### src/rtl/irq_request_latch_if.sv
// irq_request_latch_if: request/snapshot/ack bundle for irq_request_latch.
//   slave  - the latch: takes req_in/mask/ack/ack_id, drives the rest.
//   master - the producer/consumer side (encoder + servicing logic).
// Signals:
//   req_in   raw request lines            mask      1 = hide line from snapshot
//   pend_out snapshot to encoder input    irq_valid snapshot non-zero, awaiting ack
//   ack      one-cycle service pulse      ack_id    id being serviced
//   pending  live pending register        drop_cnt  saturating lost-event count
//   bad_ack  sticky, ack id not in snapshot
interface irq_request_latch_if #(
  parameter int WIDTH = 8,
  parameter int ID_W  = 3,
  parameter int CNT_W = 8
);
  logic [WIDTH-1:0] req_in;
  logic [WIDTH-1:0] mask;
  logic [WIDTH-1:0] pend_out;
  logic             irq_valid;
  logic             ack;
  logic [ID_W-1:0]  ack_id;
  logic [WIDTH-1:0] pending;
  logic [CNT_W-1:0] drop_cnt;
  logic             bad_ack;

  modport slave (
    input  req_in, mask, ack, ack_id,
    output pend_out, irq_valid, pending, drop_cnt, bad_ack
  );

  modport master (
    output req_in, mask, ack, ack_id,
    input  pend_out, irq_valid, pending, drop_cnt, bad_ack
  );
endinterface

### src/rtl/irq_request_latch.sv
// irq_request_latch: front end of the 8:3 priority encoder.
//   Latches request events into a pending register, presents a frozen masked
//   snapshot to the encoder under irq_valid, and clears only the bit the
//   consumer acks. Acks naming a bit outside the snapshot set sticky bad_ack.
// Ports:
//   clk  - single clock, posedge
//   rst  - synchronous, active-high reset
//   bus  - irq_request_latch_if.slave (req_in, mask, ack, ack_id in;
//          pend_out, irq_valid, pending, drop_cnt, bad_ack out)
// Build option:
//   IRQ_EDGE_DETECT_EN - defined: rising-edge events plus drop counter.
//                        undefined: level events, drop_cnt tied to 0.
module irq_request_latch #(
  parameter int WIDTH = 8,
  parameter int ID_W  = 3,
  parameter int CNT_W = 8
) (
  input  logic                clk,
  input  logic                rst,
  irq_request_latch_if.slave  bus
);

  typedef enum logic [1:0] {IDLE, ASSERT, CLEAR} state_t;

  state_t           state;
  logic [WIDTH-1:0] pending_q;
  logic [WIDTH-1:0] snapshot;
  logic [WIDTH-1:0] pend_q;
  logic             valid_q;
  logic             bad_q;
  logic [CNT_W-1:0] drop_q;
  logic [WIDTH-1:0] ev;
  logic [WIDTH-1:0] clr_vec;
  logic [WIDTH-1:0] visible;
  logic             ack_hit;

`ifdef IRQ_EDGE_DETECT_EN
  localparam int CNT_MAX = (1 << CNT_W) - 1;
  logic [WIDTH-1:0] req_q;
  int               drop_inc;
  int               drop_sum;

  assign ev = bus.req_in & ~req_q;

  // An event landing on an already-pending line is lost; count it.
  always_comb begin
    drop_inc = 0;
    for (int i = 0; i < WIDTH; i++)
      drop_inc += int'(ev[i] & pending_q[i]);
    drop_sum = int'(drop_q) + drop_inc;
  end

  always_ff @(posedge clk) begin
    if (rst) begin
      req_q  <= '0;
      drop_q <= '0;
    end else begin
      req_q  <= bus.req_in;
      drop_q <= (drop_sum > CNT_MAX) ? CNT_W'(CNT_MAX) : CNT_W'(drop_sum);
    end
  end
`else
  assign ev     = bus.req_in;
  assign drop_q = '0;
`endif

  assign visible = pending_q & ~bus.mask;

  // Out-of-range ids short-circuit before the snapshot index.
  assign ack_hit = (int'(bus.ack_id) < WIDTH) && snapshot[bus.ack_id];

  always_comb begin
    clr_vec = '0;
    if (state == ASSERT && bus.ack && ack_hit)
      clr_vec[bus.ack_id] = 1'b1;
  end

  always_ff @(posedge clk) begin
    if (rst) begin
      state     <= IDLE;
      pending_q <= '0;
      snapshot  <= '0;
      pend_q    <= '0;
      valid_q   <= 1'b0;
      bad_q     <= 1'b0;
    end else begin
      // OR-ing ev after the clear lets a same-cycle event survive its ack.
      pending_q <= (pending_q & ~clr_vec) | ev;
      case (state)
        IDLE: begin
          // Snapshot from registered pending only; this cycle's ev waits.
          if (|visible) begin
            snapshot <= visible;
            pend_q   <= visible;
            valid_q  <= 1'b1;
            state    <= ASSERT;
          end
        end
        ASSERT: begin
          if (bus.ack) begin
            if (ack_hit) begin
              pend_q  <= '0;
              valid_q <= 1'b0;
              state   <= CLEAR;
            end else begin
              bad_q <= 1'b1;
            end
          end
        end
        CLEAR: begin
          snapshot <= '0;
          state    <= IDLE;
        end
        default: state <= IDLE;
      endcase
    end
  end

  assign bus.pend_out  = pend_q;
  assign bus.irq_valid = valid_q;
  assign bus.pending   = pending_q;
  assign bus.drop_cnt  = drop_q;
  assign bus.bad_ack   = bad_q;

endmodule

### src/flat_wrapper.sv
// flat-port wrapper written by rule: the top's interface ports become plain ports
module irq_request_latch_flat 
#(
  parameter int WIDTH = 8,
  parameter int ID_W  = 3,
  parameter int CNT_W = 8
)
  (clk, rst, bus_req_in, bus_mask, bus_ack, bus_ack_id, bus_pend_out, bus_irq_valid, bus_pending, bus_drop_cnt, bus_bad_ack);
  irq_request_latch_if #(.WIDTH(WIDTH), .ID_W(ID_W), .CNT_W(CNT_W)) bus_i ();
  input  logic clk;
  input  logic rst;
  input wire logic [$bits(bus_i.req_in)-1:0] bus_req_in;
  input wire logic [$bits(bus_i.mask)-1:0] bus_mask;
  input wire logic [$bits(bus_i.ack)-1:0] bus_ack;
  input wire logic [$bits(bus_i.ack_id)-1:0] bus_ack_id;
  output wire logic [$bits(bus_i.pend_out)-1:0] bus_pend_out;
  output wire logic [$bits(bus_i.irq_valid)-1:0] bus_irq_valid;
  output wire logic [$bits(bus_i.pending)-1:0] bus_pending;
  output wire logic [$bits(bus_i.drop_cnt)-1:0] bus_drop_cnt;
  output wire logic [$bits(bus_i.bad_ack)-1:0] bus_bad_ack;
  assign bus_i.req_in = bus_req_in;
  assign bus_i.mask = bus_mask;
  assign bus_i.ack = bus_ack;
  assign bus_i.ack_id = bus_ack_id;
  assign bus_pend_out = bus_i.pend_out;
  assign bus_irq_valid = bus_i.irq_valid;
  assign bus_pending = bus_i.pending;
  assign bus_drop_cnt = bus_i.drop_cnt;
  assign bus_bad_ack = bus_i.bad_ack;
  irq_request_latch #(.WIDTH(WIDTH), .ID_W(ID_W), .CNT_W(CNT_W)) u_core (.clk(clk), .rst(rst), .bus(bus_i));
endmodule
### config.mk
export PLATFORM = asap7
export DESIGN_NAME = irq_request_latch_flat
export DESIGN_NICKNAME = d
export VERILOG_FILES = /design/src/rtl/irq_request_latch_if.sv /design/src/rtl/irq_request_latch.sv /design/src/flat_wrapper.sv
export SDC_FILE = /design/constraint.sdc
export NUM_CORES = 1
export LEC_CHECK = 0
export ABC_AREA = 1
export BUFFER_PORTS_ARGS = -buffer_cell BUFx2_ASAP7_75t_R
export CAP_MARGIN = 20
export CELL_PAD_IN_SITES_DETAIL_PLACEMENT = 0
export CELL_PAD_IN_SITES_GLOBAL_PLACEMENT = 1
export CORE_AREA = 3 3 10.6 10.8
export CORNER = WC
export CTS_CLUSTER_SIZE = 24
export DETAILED_ROUTE_END_ITERATION = 10
export DIE_AREA = 0 0 13.6 13.8
export GPL_TIMING_DRIVEN = 0
export HOLD_SLACK_MARGIN = 12.0
export PLACE_DENSITY = 0.79
export SLEW_MARGIN = 5
export SYNTH_ARGS = -nofsm -noshare
export SYNTH_HDL_FRONTEND = slang
export SYNTH_SLANG_ARGS = --single-unit
### constraint.sdc
# times in ps, capacitances in fF
create_clock -name clk -period 470 [get_ports clk]
set_input_delay 94 -clock clk [delete_from_list [all_inputs] [get_ports clk]]
set_output_delay 94 -clock clk [all_outputs]
set_load 2 [all_outputs]
== After elaboration in Yosys (flattened, before gate mapping) ==
Cells that the tools add are included.

* Flip-flop bits (word level): 28
* Latch bits: 0
* RAM bits: 0
* ROM bits: 0
* Bits of input ports: 22
* Output and inout port bits: 26
* Word-level logic and storage cells: 48
* Memories: 0

* Add/subtract/negate cells: 0
* $mul: 0
* Div/mod/pow operators: 0
* $lt $le $gt $ge: 2
* Equal/unequal tests: 5
* Shifts and indexed selects: 0
* Muxes and demuxes: 18
* Bitwise gates (word level): 6
* Reduce and logical (&&, ||, !) cells: 11

{| class="wikitable"
|+ Operators by type and width
! kind !! number
|-
| $mux 8 || 4
|-
| $pmux 8 s2 || 2
|-
| $and 8x8->8 || 2
|-
| $not 8->8 || 2
|-
| $or 8x8->8 || 1
|-
| $reduce_or 8->1 || 1
|-
| $mux 2 || 3
|-
| $reduce_and 3->1 || 2
|-
| $mux 1 || 5
|-
| $lt 3x4->1 const B || 1
|-
| $ne 2x1->1 const B || 2
|-
| $pmux 2 s2 || 1
|-
| $reduce_and 4->1 || 1
|-
| $reduce_bool 2->1 || 2
|-
| $bmux 1 s3 || 1
|-
| $demux 1 s3 || 1
|-
| $ge 3x1->1 const B || 1
|-
| $logic_and 1x1->1 || 3
|-
| $eq 2x1->1 const B || 1
|-
| $eq 2x2->1 const B || 1
|-
| $logic_not 2->1 || 1
|-
| $ne 2x2->1 const B || 1
|-
| $pmux 1 s2 || 1
|-
| $reduce_and 2->1 || 1
|-
| $not 1->1 || 1
|}

== Longest topological paths before layout ==
Gate-level depths: netlist of the first run.

* Depth after elaboration: 8
* Gate-level depth with buffers: 9
* Depth with buffers taken out: 8

== Worst setup path before layout of the first run ==
No wires, ideal clock.

* Path type: input to register
* Start point: input bus_ack_id[1]
* End point: register u_core.valid_q (netlist: u_core.bus.irq_valid)
* Arrival: 350.3 ps
* Data required time: 440.1 ps
* Path slack: 89.8 ps
* Cell stages on the path: 8
* Cells stage by stage: BUFx3 INVx2 AOI21x1 OAI21x1 AOI21x1 OAI21x1 OAI21x1 AOI21x1

* Cells in the longest elaborated chain, start to end: 4

{| class="wikitable"
|+ RTL lines
! what !! RTL line !! RTL
|-
| from (decl) || flat_wrapper.sv:15 || <nowiki>input wire logic [$bits(bus_i.ack_id)-1:0] bus_ack_id;</nowiki>
|-
| $bmux 1 s3 || irq_request_latch.sv:70 || <nowiki>assign ack_hit = (int'(bus.ack_id) < WIDTH) && snapshot[bus.ack_id];</nowiki>
|-
| $mux 1 (implied by the code) || irq_request_latch.sv:70 ||
|-
| $ne 2x1->1 (no line) || -- ||
|-
| $reduce_and 4->1 (no line) || -- ||
|-
| to (signal assigned) || irq_request_latch.sv:84 || <nowiki>valid_q <= 1'b0;</nowiki>
|-
| to (signal assigned) || irq_request_latch.sv:95 || <nowiki>valid_q <= 1'b1;</nowiki>
|-
| to (signal assigned) || irq_request_latch.sv:103 || <nowiki>valid_q <= 1'b0;</nowiki>
|-
| to (decl) || irq_request_latch.sv:29 || <nowiki>logic valid_q;</nowiki>
|}

Every way passes these cells. The select of a mux whose other input is x is not followed.
A chain may end at the register's enable or synchronous reset.

== Worst setup path after layout of the first run ==
* Start point: register u_core.pending_q[4] (netlist: u_core.bus.pending[4])
* End point: register u_core.snapshot[2]

* Cells in the longest elaborated chain, start to end: 4

{| class="wikitable"
|+ RTL lines
! what !! RTL line !! RTL
|-
| from (decl) || irq_request_latch.sv:26 || <nowiki>logic [WIDTH-1:0] pending_q;</nowiki>
|-
| from (signal assigned) || irq_request_latch.sv:88 || <nowiki>pending_q <= (pending_q & ~clr_vec) | ev;</nowiki>
|-
| $and 8x8->8 || irq_request_latch.sv:67 || <nowiki>assign visible = pending_q & ~bus.mask;</nowiki>
|-
| $reduce_or 8->1 || irq_request_latch.sv:92 || <nowiki>if (|visible) begin</nowiki>
|-
| $ne 2x1->1 (no line) || -- ||
|-
| $reduce_and 2->1 (no line) || -- ||
|-
| to (signal assigned) || irq_request_latch.sv:93 || <nowiki>snapshot <= visible;</nowiki>
|-
| to (decl) || irq_request_latch.sv:27 || <nowiki>logic [WIDTH-1:0] snapshot;</nowiki>
|}

Every way passes these cells.

==> flow_metrics.py, run 1 <==
metrics = {
    "final_layout": {
        "drive_gt1_frac": 0.294,
        "n_fill_cell": 338,
        "diodes": 0,
        "area_delta_synth_final_pct": 21.4,
        "nNetsFinal": 259,
        "fin_cells": 291,
    },
    "logic_synthesis": {
        "ys_types": 22,
        "synth_area_um2": 22.4,
        "synth_top_area_cell": "DFFHQNx1",
        "ys_seq_area_frac": 0.365,
        "yosysWarnings": 1,
        "avgSynthCellArea_um2": 0.118,
        "synth_seq_cells": 28,
        "synth.top_cell.area_share": 0.365,
        "synthCells": 189,
        "synth.area.top_cells": "DFFHQNx1 (37%), AOI21x1 (16%), OAI21x1 (10%), INVx1 (7.6%), NAND2x1 (7.4%)",
    },
    "die": {
        "ios": 48,
        "die-area_um2": 188,
        "core_area_um2": 57.2,
        "die_h_um": 13.8,
        "rows": 28,
        "die_x_um": 13.6,
        "start_util": 0.391,
    },
    "sta": {
        "rsz0062_at_grt": "false",
        "period_needed_ps": 391,
        "relSlewSlack": 0.536,
        "finalCritPeriodShare": 0.832,
        "hold_violations": 0,
        "totalNegativeSetupSlack_ps": 0,
        "worst_pin_slew_ps": 149,
        "setup_viol": 0,
        "finClkSkew_ps": 8.37,
        "finalMaxSlewViolations": 0,
        "fmax_mhz": 2560,
    },
    "drt": {
        "avgRoutedWirePerCell_um": 1.69,
        "via_per_inst": 5.11,
        "ant_nets": 0,
        "wirelength_um": 491,
        "drc": 0,
        "drtIter0Drc": 9,
        "vias": 1487,
        "dr.pass1.iters": 2,
    },
    "grt": {
        "grt_pass1_vias": 1534,
        "grt_overflow": 0,
        "track_usage": 0.0327,
        "grt_max_degree": 15,
        "grt_pass1_wl_um": 765,
    },
    "setup_path": {
        "cp.arrival_ps": 445,
        "path_max_fanout": 6,
        "path_class": "register to register",
        "start_kind": "register",
        "cp_data_required_time_ps": 524,
        "crit_path_end_kind": "register",
        "r2r-start": "u_core.bus.pending[4]",
        "cp-startpoint": "u_core.bus.pending[4]",
    },
    "clocking": {
        "cts_setup_buffers": 0,
        "htree_levels": 1,
        "numCtsBuffers": 3,
        "cts_hold_buf": 0,
        "clkTransAtPathRegs_ps": 69,
        "root_buffer": "BUFx2",
        "cts_sinks": 28,
        "cts_tree": "built",
        "clock_latency_ps": 76,
        "cts_resized": 0,
        "cts_buffer_depth": 2,
    },
    "placement": {
        "dp.cells": 288,
        "post-dp-hpwl_um": 427,
        "gp_congestion": 0.497,
        "io_buffer_count": 36,
    },
    "run": {
        "cap_violations": 0,
    },
    "hold_path": {
        "hold_class": "primary input to register",
        "hp-start": "bus_req_in[0]",
    },
    "pwr": {
        "p_leak_nw": 301,
        "vdd_drop_max_mv": 0.973,
        "power_density_mw_per_mm2": 4200,
    },
    "run_status": {
        "outcome": "finished, final reports clean",
    },
}
==> worst max-delay path, cell delays in order, from the launching register on <==
cell and delay (ps):
DFFHQNx1 99, NOR2x1 32, NOR2x1 22, AND2x2 35
NAND3x1 41, AND2x4 49, INVx1 25, OR2x2 46
AOI21x1 19
==> registers in the layout (all words and copies together) (netlist names) <==
| register | cells |
|---|---|
| u_core.bus.bad_ack | 1 |
| u_core.bus.irq_valid | 1 |
| u_core.bus.pend_out | 8 |
| u_core.bus.pending | 8 |
| u_core.snapshot | 8 |
| u_core.state | 2 |
==> synth_stat cells <==
cell type and count:
OAI21x1 20, NOR2x1 9, NAND2x1 19, BUFx12f 1, AND4x1 1, INVx1 39, AND2x4 1, OR2x2 4
DFFHQNx1 28, NAND2x2 3, OR3x1 10, OA21x2 2, OA22x2 1, NAND3x1 1, TIELOx1 1, INVx2 3
INVx8 1, BUFx3 1, AOI21x1 30, BUFx2 11, AND2x2 2, AND3x1 1
==> worst paths after layout <==
check | depth (start not counted) | slack [ps] | to
max | 8 | 79 | u_core.snapshot[2]
min | 3 | 33 | u_core.bus.pending[0]
max reg2reg | 8 | 79 | u_core.snapshot[2]
min reg2reg | 3 | 90 | u_core.bus.pend_out[0]
==> cell type report <==
class	count	area [µm²]	share of cell area
inverters	43	2.03	0.0747
plain buffers	13	1.15	0.0425
repair buffers	36	2.62	0.0967
tie cells	8	0.350	0.0129
well taps	56	1.63	0.0602
flip-flops and latches	28	8.16	0.301
clock buffers	3	0.219	0.00806
multi-input cells	104	11.0	0.404
==> logic make-up after synthesis <==
family	Yosys count	share of synthesized area
compound gates	53	0.277
buf+inv	56	0.142
flops	28	0.365
other cells	1	0.00196
simple gates	51	0.214
==> layer usage <==
metal | routed length (µm) | up-vias | GRT usage
M7 | 0 | - | 0
M6 | 0 | 0 | 0
M5 | 36 | 0 | 0.0190
M4 | 87 | 25 | 0.0288
M3 | 191 | 72 | 0.0542
M2 | 175 | 728 | 0.0612
M1 | - | 662 | -
==> stage by stage <==
stage          power [W]  cell area [µm²]  worst slack (ps)  hold WS (ps)   util
6_report        0.000114             27.1              78.9          32.9  0.475
5_1_grt         0.000118             27.1              61.1          28.9  0.475
4_1_cts         0.000115             27.1              76.3          30.8  0.475
3_5_place_dp   0.0000960             26.9              57.3          92.4  0.471
3_3_place_gp   0.0000959             26.9              55.1          91.9  0.471
2_1_floorplan  0.0000882             22.7              89.8           101      -
==> power breakdown <==
part	switching [W]	internal, W
Sequential	0.00000153	0.0000595
Combinational	0.0000195	0.0000124
Clock	0.0000154	0.00000521
Total	0.0000365	0.0000771
==> layout by cell type, fill, tap and decap left out, drive strengths merged <==
cell    instances
OA22            1
AND4            1
NAND3           1
OAI21          20
AOI21          30
OR3            10
TIELO           8
BUF            52
NAND2          22
NOR2            9
DFFHQN         28
OA21            2
AND2            3
AND3            1
INV            43
OR2             4
Power figures use the tool's default switching activity.
==> run 2: changes to the inputs <==
--- a/config.mk
+++ b/config.mk
@@ -10,14 +10,14 @@
 export CAP_MARGIN = 20
 export CELL_PAD_IN_SITES_DETAIL_PLACEMENT = 0
 export CELL_PAD_IN_SITES_GLOBAL_PLACEMENT = 1
-export CORE_AREA = 3 3 10.6 10.8
+export CORE_AREA = 3 3 11 11.2
 export CORNER = WC
 export CTS_CLUSTER_SIZE = 24
 export DETAILED_ROUTE_END_ITERATION = 10
-export DIE_AREA = 0 0 13.6 13.8
+export DIE_AREA = 0 0 14 14.2
 export GPL_TIMING_DRIVEN = 0
 export HOLD_SLACK_MARGIN = 12.0
-export PLACE_DENSITY = 0.79
+export PLACE_DENSITY = 0.76
 export SLEW_MARGIN = 5
 export SYNTH_ARGS = -nofsm -noshare
 export SYNTH_HDL_FRONTEND = slang
==> constraint.sdc (replaced) <==
# times in ps, capacitances in fF
create_clock -name clk -period 355 [get_ports clk]
set_input_delay 71 -clock clk [delete_from_list [all_inputs] [get_ports clk]]
set_output_delay 71 -clock clk [all_outputs]
set_load 2 [all_outputs]
==> run 2 against run 1 <==
- core utilization rose by 0.61 points
- combinational power rose by 64%
- sequential power rose by 32%
- the flow now finishes with violations (setup timing)
- cell count rose by 9.3%
- via count rose by 9.5%
==> flow_metrics.py, run 2 (synthesis results as in run 1) <==
metrics = {
    "run_status": {
        "outcome": "finished, violations left",
        "violations": "setup timing",
    },
    "pwr": {
        "power_switching_w": 0.0000540,
        "internal_power_w": 0.000112,
        "p_leak_nw": 350,
        "p_sw_frac": 0.324,
        "power_density_mw_per_mm2": 5580,
        "pwr-share-comb": 0.317,
        "p_seq_frac": 0.485,
        "p_clk_frac": 0.198,
        "vdd_drop_max_mv": 1.52,
    },
    "grt": {
        "grt_pass1_wl_um": 794,
        "grt_pass1_vias": 1616,
        "grt_max_degree": 16,
        "track_usage": 0.0316,
        "grt_overflow": 0,
    },
    "sta": {
        "rsz0062_at_grt": "true",
        "finClkSkew_ps": 9.30,
        "relSlewSlack": 0.671,
        "worst_pin_slew_ps": 105,
        "finalMaxSlewViolations": 0,
        "fin_ws_ps": -2.30,
        "period_needed_ps": 357,
        "finalCritPeriodShare": 1.01,
        "hold_violations": 0,
        "fmax_mhz": 2800,
        "setup_viol": 1,
    },
    "clocking": {
        "cts_tree": "built",
        "htree_levels": 1,
        "numCtsBuffers": 3,
        "clock_latency_ps": 79,
        "clkTransAtPathRegs_ps": 76,
        "cts_sinks": 28,
        "root_buffer": "BUFx2",
        "cts_buffer_depth": 2,
    },
    "die": {
        "die-area_um2": 199,
        "die_x_um": 14,
        "die_h_um": 14.2,
        "core_area_um2": 62.2,
        "ios": 48,
        "rows": 29,
        "start_util": 0.360,
    },
    "run": {
        "cap_violations": 0,
    },
    "placement": {
        "dp_worst_setup_slack_ps": -27.3,
        "place_area_um2": 27.1,
        "post-dp-hpwl_um": 437,
        "gp_congestion": 0.495,
        "io_buffer_count": 36,
    },
    "setup_path": {
        "r2r-end": "u_core.bus.pend_out[2]",
        "endpoint": "u_core.bus.pend_out[2]",
        "path_class": "register to register",
        "start_kind": "register",
        "path_max_fanout": 3,
        "regToRegSetupSlack_ps": -2,
        "cp-startpoint": "u_core.bus.pending[0]",
        "cp.arrival_ps": 413,
        "r2r-start": "u_core.bus.pending[0]",
        "rr_worst_depth": 8,
        "cp_data_required_time_ps": 411,
        "crit_path_end_kind": "register",
    },
    "final_layout": {
        "drive_gt1_frac": 0.419,
        "diodes": 0,
        "nNetsFinal": 283,
        "area_delta_synth_final_pct": 33.7,
        "mostFrequentLayoutCell": "BUFx2",
        "n_fill_cell": 375,
        "final_cell_mix": "BUFx2 (69), INVx1 (31), AOI21x1 (30), DFFHQNx1 (28), OAI21x1 (20)",
        "stdcell_area_um2": 29.9,
    },
    "drt": {
        "avgRoutedWirePerCell_um": 1.65,
        "dr.pass1.iters": 2,
        "wirelength_um": 526,
        "ant_nets": 0,
        "drc": 0,
        "via_per_inst": 5.12,
        "drtIter0Drc": 15,
        "vias": 1628,
    },
    "hold_path": {
        "hold_class": "primary input to register",
    },
}
run 2: cell count changes in the layout (fill, tap and decap cells not counted), sizes merged:
cell,change
BUF,+25
run 2: area by class of cell:
cell class                      count  area, µm²  share of cell area
Buffer                             13       1.15              0.0385
Clock buffer                        4      0.335              0.0112
Inverter                           43       2.19              0.0732
Multi-Input combinational cell    104       11.4               0.383
Sequential cell                    28       8.16               0.273
Tap cell                           58       1.69              0.0566
Tie cell                            8      0.350              0.0117
Timing Repair Buffer               60       4.56               0.153
run 2: how the worst min path moves through the flow:
stage                                start                     end  cells after the start
finish                                 rst   u_core.bus.pending[6]                      2
global route                           rst   u_core.bus.pending[6]                      2
CTS                                    rst   u_core.bus.pending[6]                      2
detailed placement    u_core.bus.irq_valid    u_core.bus.irq_valid                      3
global placement    u_core.bus.pend_out[1]  u_core.bus.pend_out[1]                      3
floorplan                    bus_req_in[0]   u_core.bus.pending[0]                      2
run 2: per-stage QoR:
stage / util / power [W] / TNS, ps / hold WS, ps / std cells
after floorplan: - / 0.000117 / 0 / 78.5 / 196
final: 0.481 / 0.000167 / -2.30 / 19.2 / 318
after CTS: 0.465 / 0.000164 / -3.71 / 19.7 / 311
after global placement: 0.436 / 0.000127 / -324 / 92.0 / 290
after detailed placement: 0.436 / 0.000128 / -362 / 92.7 / 290
after global routing: 0.481 / 0.000173 / -126 / 15.3 / 318
run 2: critical path, stage by stage, from the launching register on:
cell and delay (ps):
DFFHQNx1 100, NOR2x1 31, NOR2x1 22, AND2x2 37, NAND3x2 36, AND2x4 38
INVx3 11, OR2x2 40, AOI21x1 17
run 2: what timing repair did:
action	in CTS	in global routing
pin swaps	7	22
setup buffers	9	6
endpoints found under the hold margin	8	0
endpoints found under the setup margin	17	22
gates resized for setup	2	17
hold buffers	8	0
gates cloned	0	1
run 2: per-layer routing:
layer,track usage,routed length (µm),vias to the layer above
M1,-,-,710
M2,0.0562,181,827
M3,0.0571,221,60
M4,0.0302,90,31
M5,0.0127,32,0
M6,0,0,0
M7,0,0,-
run 2: power groups by stage:
| stage | Sequential [W] | Clock [W] | Combinational (W) |
|---|---|---|---|
| 2_1_floorplan | 0.0000837 | 0 | 0.0000337 |
| 3_3_place_gp | 0.0000838 | 0 | 0.0000436 |
| 3_5_place_dp | 0.0000839 | 0 | 0.0000439 |
| 4_1_cts | 0.0000808 | 0.0000335 | 0.0000496 |
| 5_1_grt | 0.0000813 | 0.0000359 | 0.0000559 |
| 6_report | 0.0000809 | 0.0000330 | 0.0000528 |
==> run 3: changes to the inputs <==
--- a/config.mk
+++ b/config.mk
@@ -6,7 +6,7 @@
 export NUM_CORES = 1
 export LEC_CHECK = 0
 export ABC_AREA = 1
-export BUFFER_PORTS_ARGS = -buffer_cell BUFx2_ASAP7_75t_R
+export BUFFER_PORTS_ARGS = -buffer_cell BUFx3_ASAP7_75t_R
 export CAP_MARGIN = 20
 export CELL_PAD_IN_SITES_DETAIL_PLACEMENT = 0
 export CELL_PAD_IN_SITES_GLOBAL_PLACEMENT = 1
==> run 3 against run 2 <==
- global-route usage about the same
- the run still ends with setup timing unresolved
- critical path depth unchanged
- cell count up 0.31%
- largest power group unchanged
==> flow_metrics.py, run 3 (synthesis results as in run 1) <==
metrics = {
    "run_status": {
        "outcome": "finished, violations left",
        "violations": "setup timing",
    },
    "drt": {
        "dr_wl_m4_um": 93,
        "vias": 1618,
        "avgRoutedWirePerCell_um": 1.62,
        "dr.pass1.iters": 4,
        "drtIter0Drc": 28,
        "dr_wl_m3_um": 209,
        "wl_m2_um": 177,
        "via_per_inst": 5.07,
        "wirelength_um": 518,
        "ant_nets": 0,
        "drc": 0,
    },
    "sta": {
        "finClkSkew_ps": 7.45,
        "fin_ws_ps": -0.857,
        "hold_violations": 0,
        "relSlewSlack": 0.659,
        "finalMaxSlewViolations": 0,
        "rsz0062_at_grt": "true",
        "finalCritPeriodShare": 1.00,
        "worst_pin_slew_ps": 109,
        "setup_viol": 2,
        "period_needed_ps": 356,
        "fmax_mhz": 2810,
    },
    "setup_path": {
        "rr_worst_depth": 8,
        "start_kind": "register",
        "cp_data_required_time_ps": 409,
        "path_max_fanout": 3,
        "path_class": "register to register",
        "crit_path_end_kind": "register",
        "cp.arrival_ps": 410,
    },
    "pwr": {
        "p_clk_frac": 0.169,
        "p_sw_frac": 0.322,
        "power_switching_w": 0.0000526,
        "p_seq_frac": 0.495,
        "pwr-share-comb": 0.336,
        "power.total_w": 0.000163,
        "p_leak_nw": 373,
        "power_density_mw_per_mm2": 5380,
        "internal_power_w": 0.000111,
        "vdd_drop_max_mv": 1.46,
    },
    "final_layout": {
        "diodes": 0,
        "nNetsFinal": 285,
        "area_delta_synth_final_pct": 36.1,
        "drive_gt1_frac": 0.421,
        "final_cell_mix": "BUFx3 (38), BUFx2 (37), INVx1 (32), AOI21x1 (30), DFFHQNx1 (28)",
        "mostFrequentLayoutCell": "BUFx3",
        "fin_cells": 319,
    },
    "die": {
        "start_util": 0.360,
        "die_h_um": 14.2,
        "die-area_um2": 199,
        "core_area_um2": 62.2,
        "die_x_um": 14,
        "rows": 29,
        "ios": 48,
    },
    "clocking": {
        "htree_levels": 1,
        "cts_sinks": 28,
        "numCtsBuffers": 3,
        "cts_tree": "built",
        "cts_buffer_depth": 2,
        "clkTransAtPathRegs_ps": 70,
        "clock_latency_ps": 76,
        "root_buffer": "BUFx2",
    },
    "placement": {
        "dp.cells": 290,
        "io_buffer_count": 36,
        "post-dp-hpwl_um": 435,
        "gp_congestion": 0.495,
    },
    "grt": {
        "grt_max_degree": 15,
        "grt_pass1_wl_um": 778,
        "track_usage": 0.0313,
        "grt_pass1_vias": 1571,
        "grt_overflow": 0,
    },
    "hold_path": {
        "whs_path_depth": 2,
        "hold_class": "primary input to register",
    },
    "run": {
        "cap_violations": 0,
    },
}
==> run 3: layout make-up <==
class	count	area (µm²)
Fill cell	356	31.7
Multi-Input combinational cell	104	11.5
Sequential cell	28	8.16
Timing Repair Buffer	62	5.21
Inverter	43	2.17
Tap cell	58	1.69
Buffer	13	1.15
Tie cell	8	0.350
Clock buffer	3	0.219
==> run 3: layer usage <==
metal	vias up	part of all wire	global-route usage
M7	-	0	0
M6	0	0	0
M5	0	0.071	0.0129
M4	26	0.18	0.0312
M3	74	0.40	0.0544
M2	805	0.34	0.0568
M1	713	-	-
==> run 3: final timing paths <==
path,from,endpoint,slack [ps]
worst max-delay path,u_core.bus.pending[4],u_core.snapshot[2],-0.9
worst min-delay path,rst,u_core.snapshot[3],25
worst max register to register,u_core.bus.pending[4],u_core.snapshot[2],-0.9
worst min register to register,u_core.bus.irq_valid,u_core.bus.irq_valid,91
==> run 3: what timing repair did <==
action                                  4_1_cts  5_1_grt
pin swaps                                    10       22
setup buffers                                10        7
resized for setup                             3       14
endpoints found under the hold margin         8        0
cloned                                        0        1
endpoints found under the setup margin       17       24
hold buffers                                  8        0
==> run 3: worst max-delay path, cell delays in order, from the launching register on <==
cell and delay, ps:
DFFHQNx1 99, NOR2x1 33, NOR2x1 19, AND2x2 38
NAND3x2 36, AND2x4 39, INVx3 12, OR2x2 39
AOI21x1 18
==> run 3: power by group through the flow <==
stage / Clock (W) / Combinational [W] / Sequential (W)
after global routing: 0.0000301 / 0.0000582 / 0.0000812
after CTS: 0.0000283 / 0.0000522 / 0.0000807
after detailed placement: 0 / 0.0000459 / 0.0000839
after floorplan: 0 / 0.0000337 / 0.0000837
after global placement: 0 / 0.0000458 / 0.0000838
final: 0.0000276 / 0.0000550 / 0.0000808
==> run 3: through the flow <==
stage	util	area, µm²	setup TNS [ps]	hold slack (ps)	setup WS [ps]
4_1_cts	0.473	29.4	0	22.8	0.247
5_1_grt	0.489	30.4	-154	19.6	-18.8
2_1_floorplan	-	22.8	0	78.5	3.00
6_report	0.489	30.4	-1.28	24.7	-0.857
3_5_place_dp	0.445	27.6	-318	93.3	-26.9
3_3_place_gp	0.445	27.6	-307	92.6	-26.3
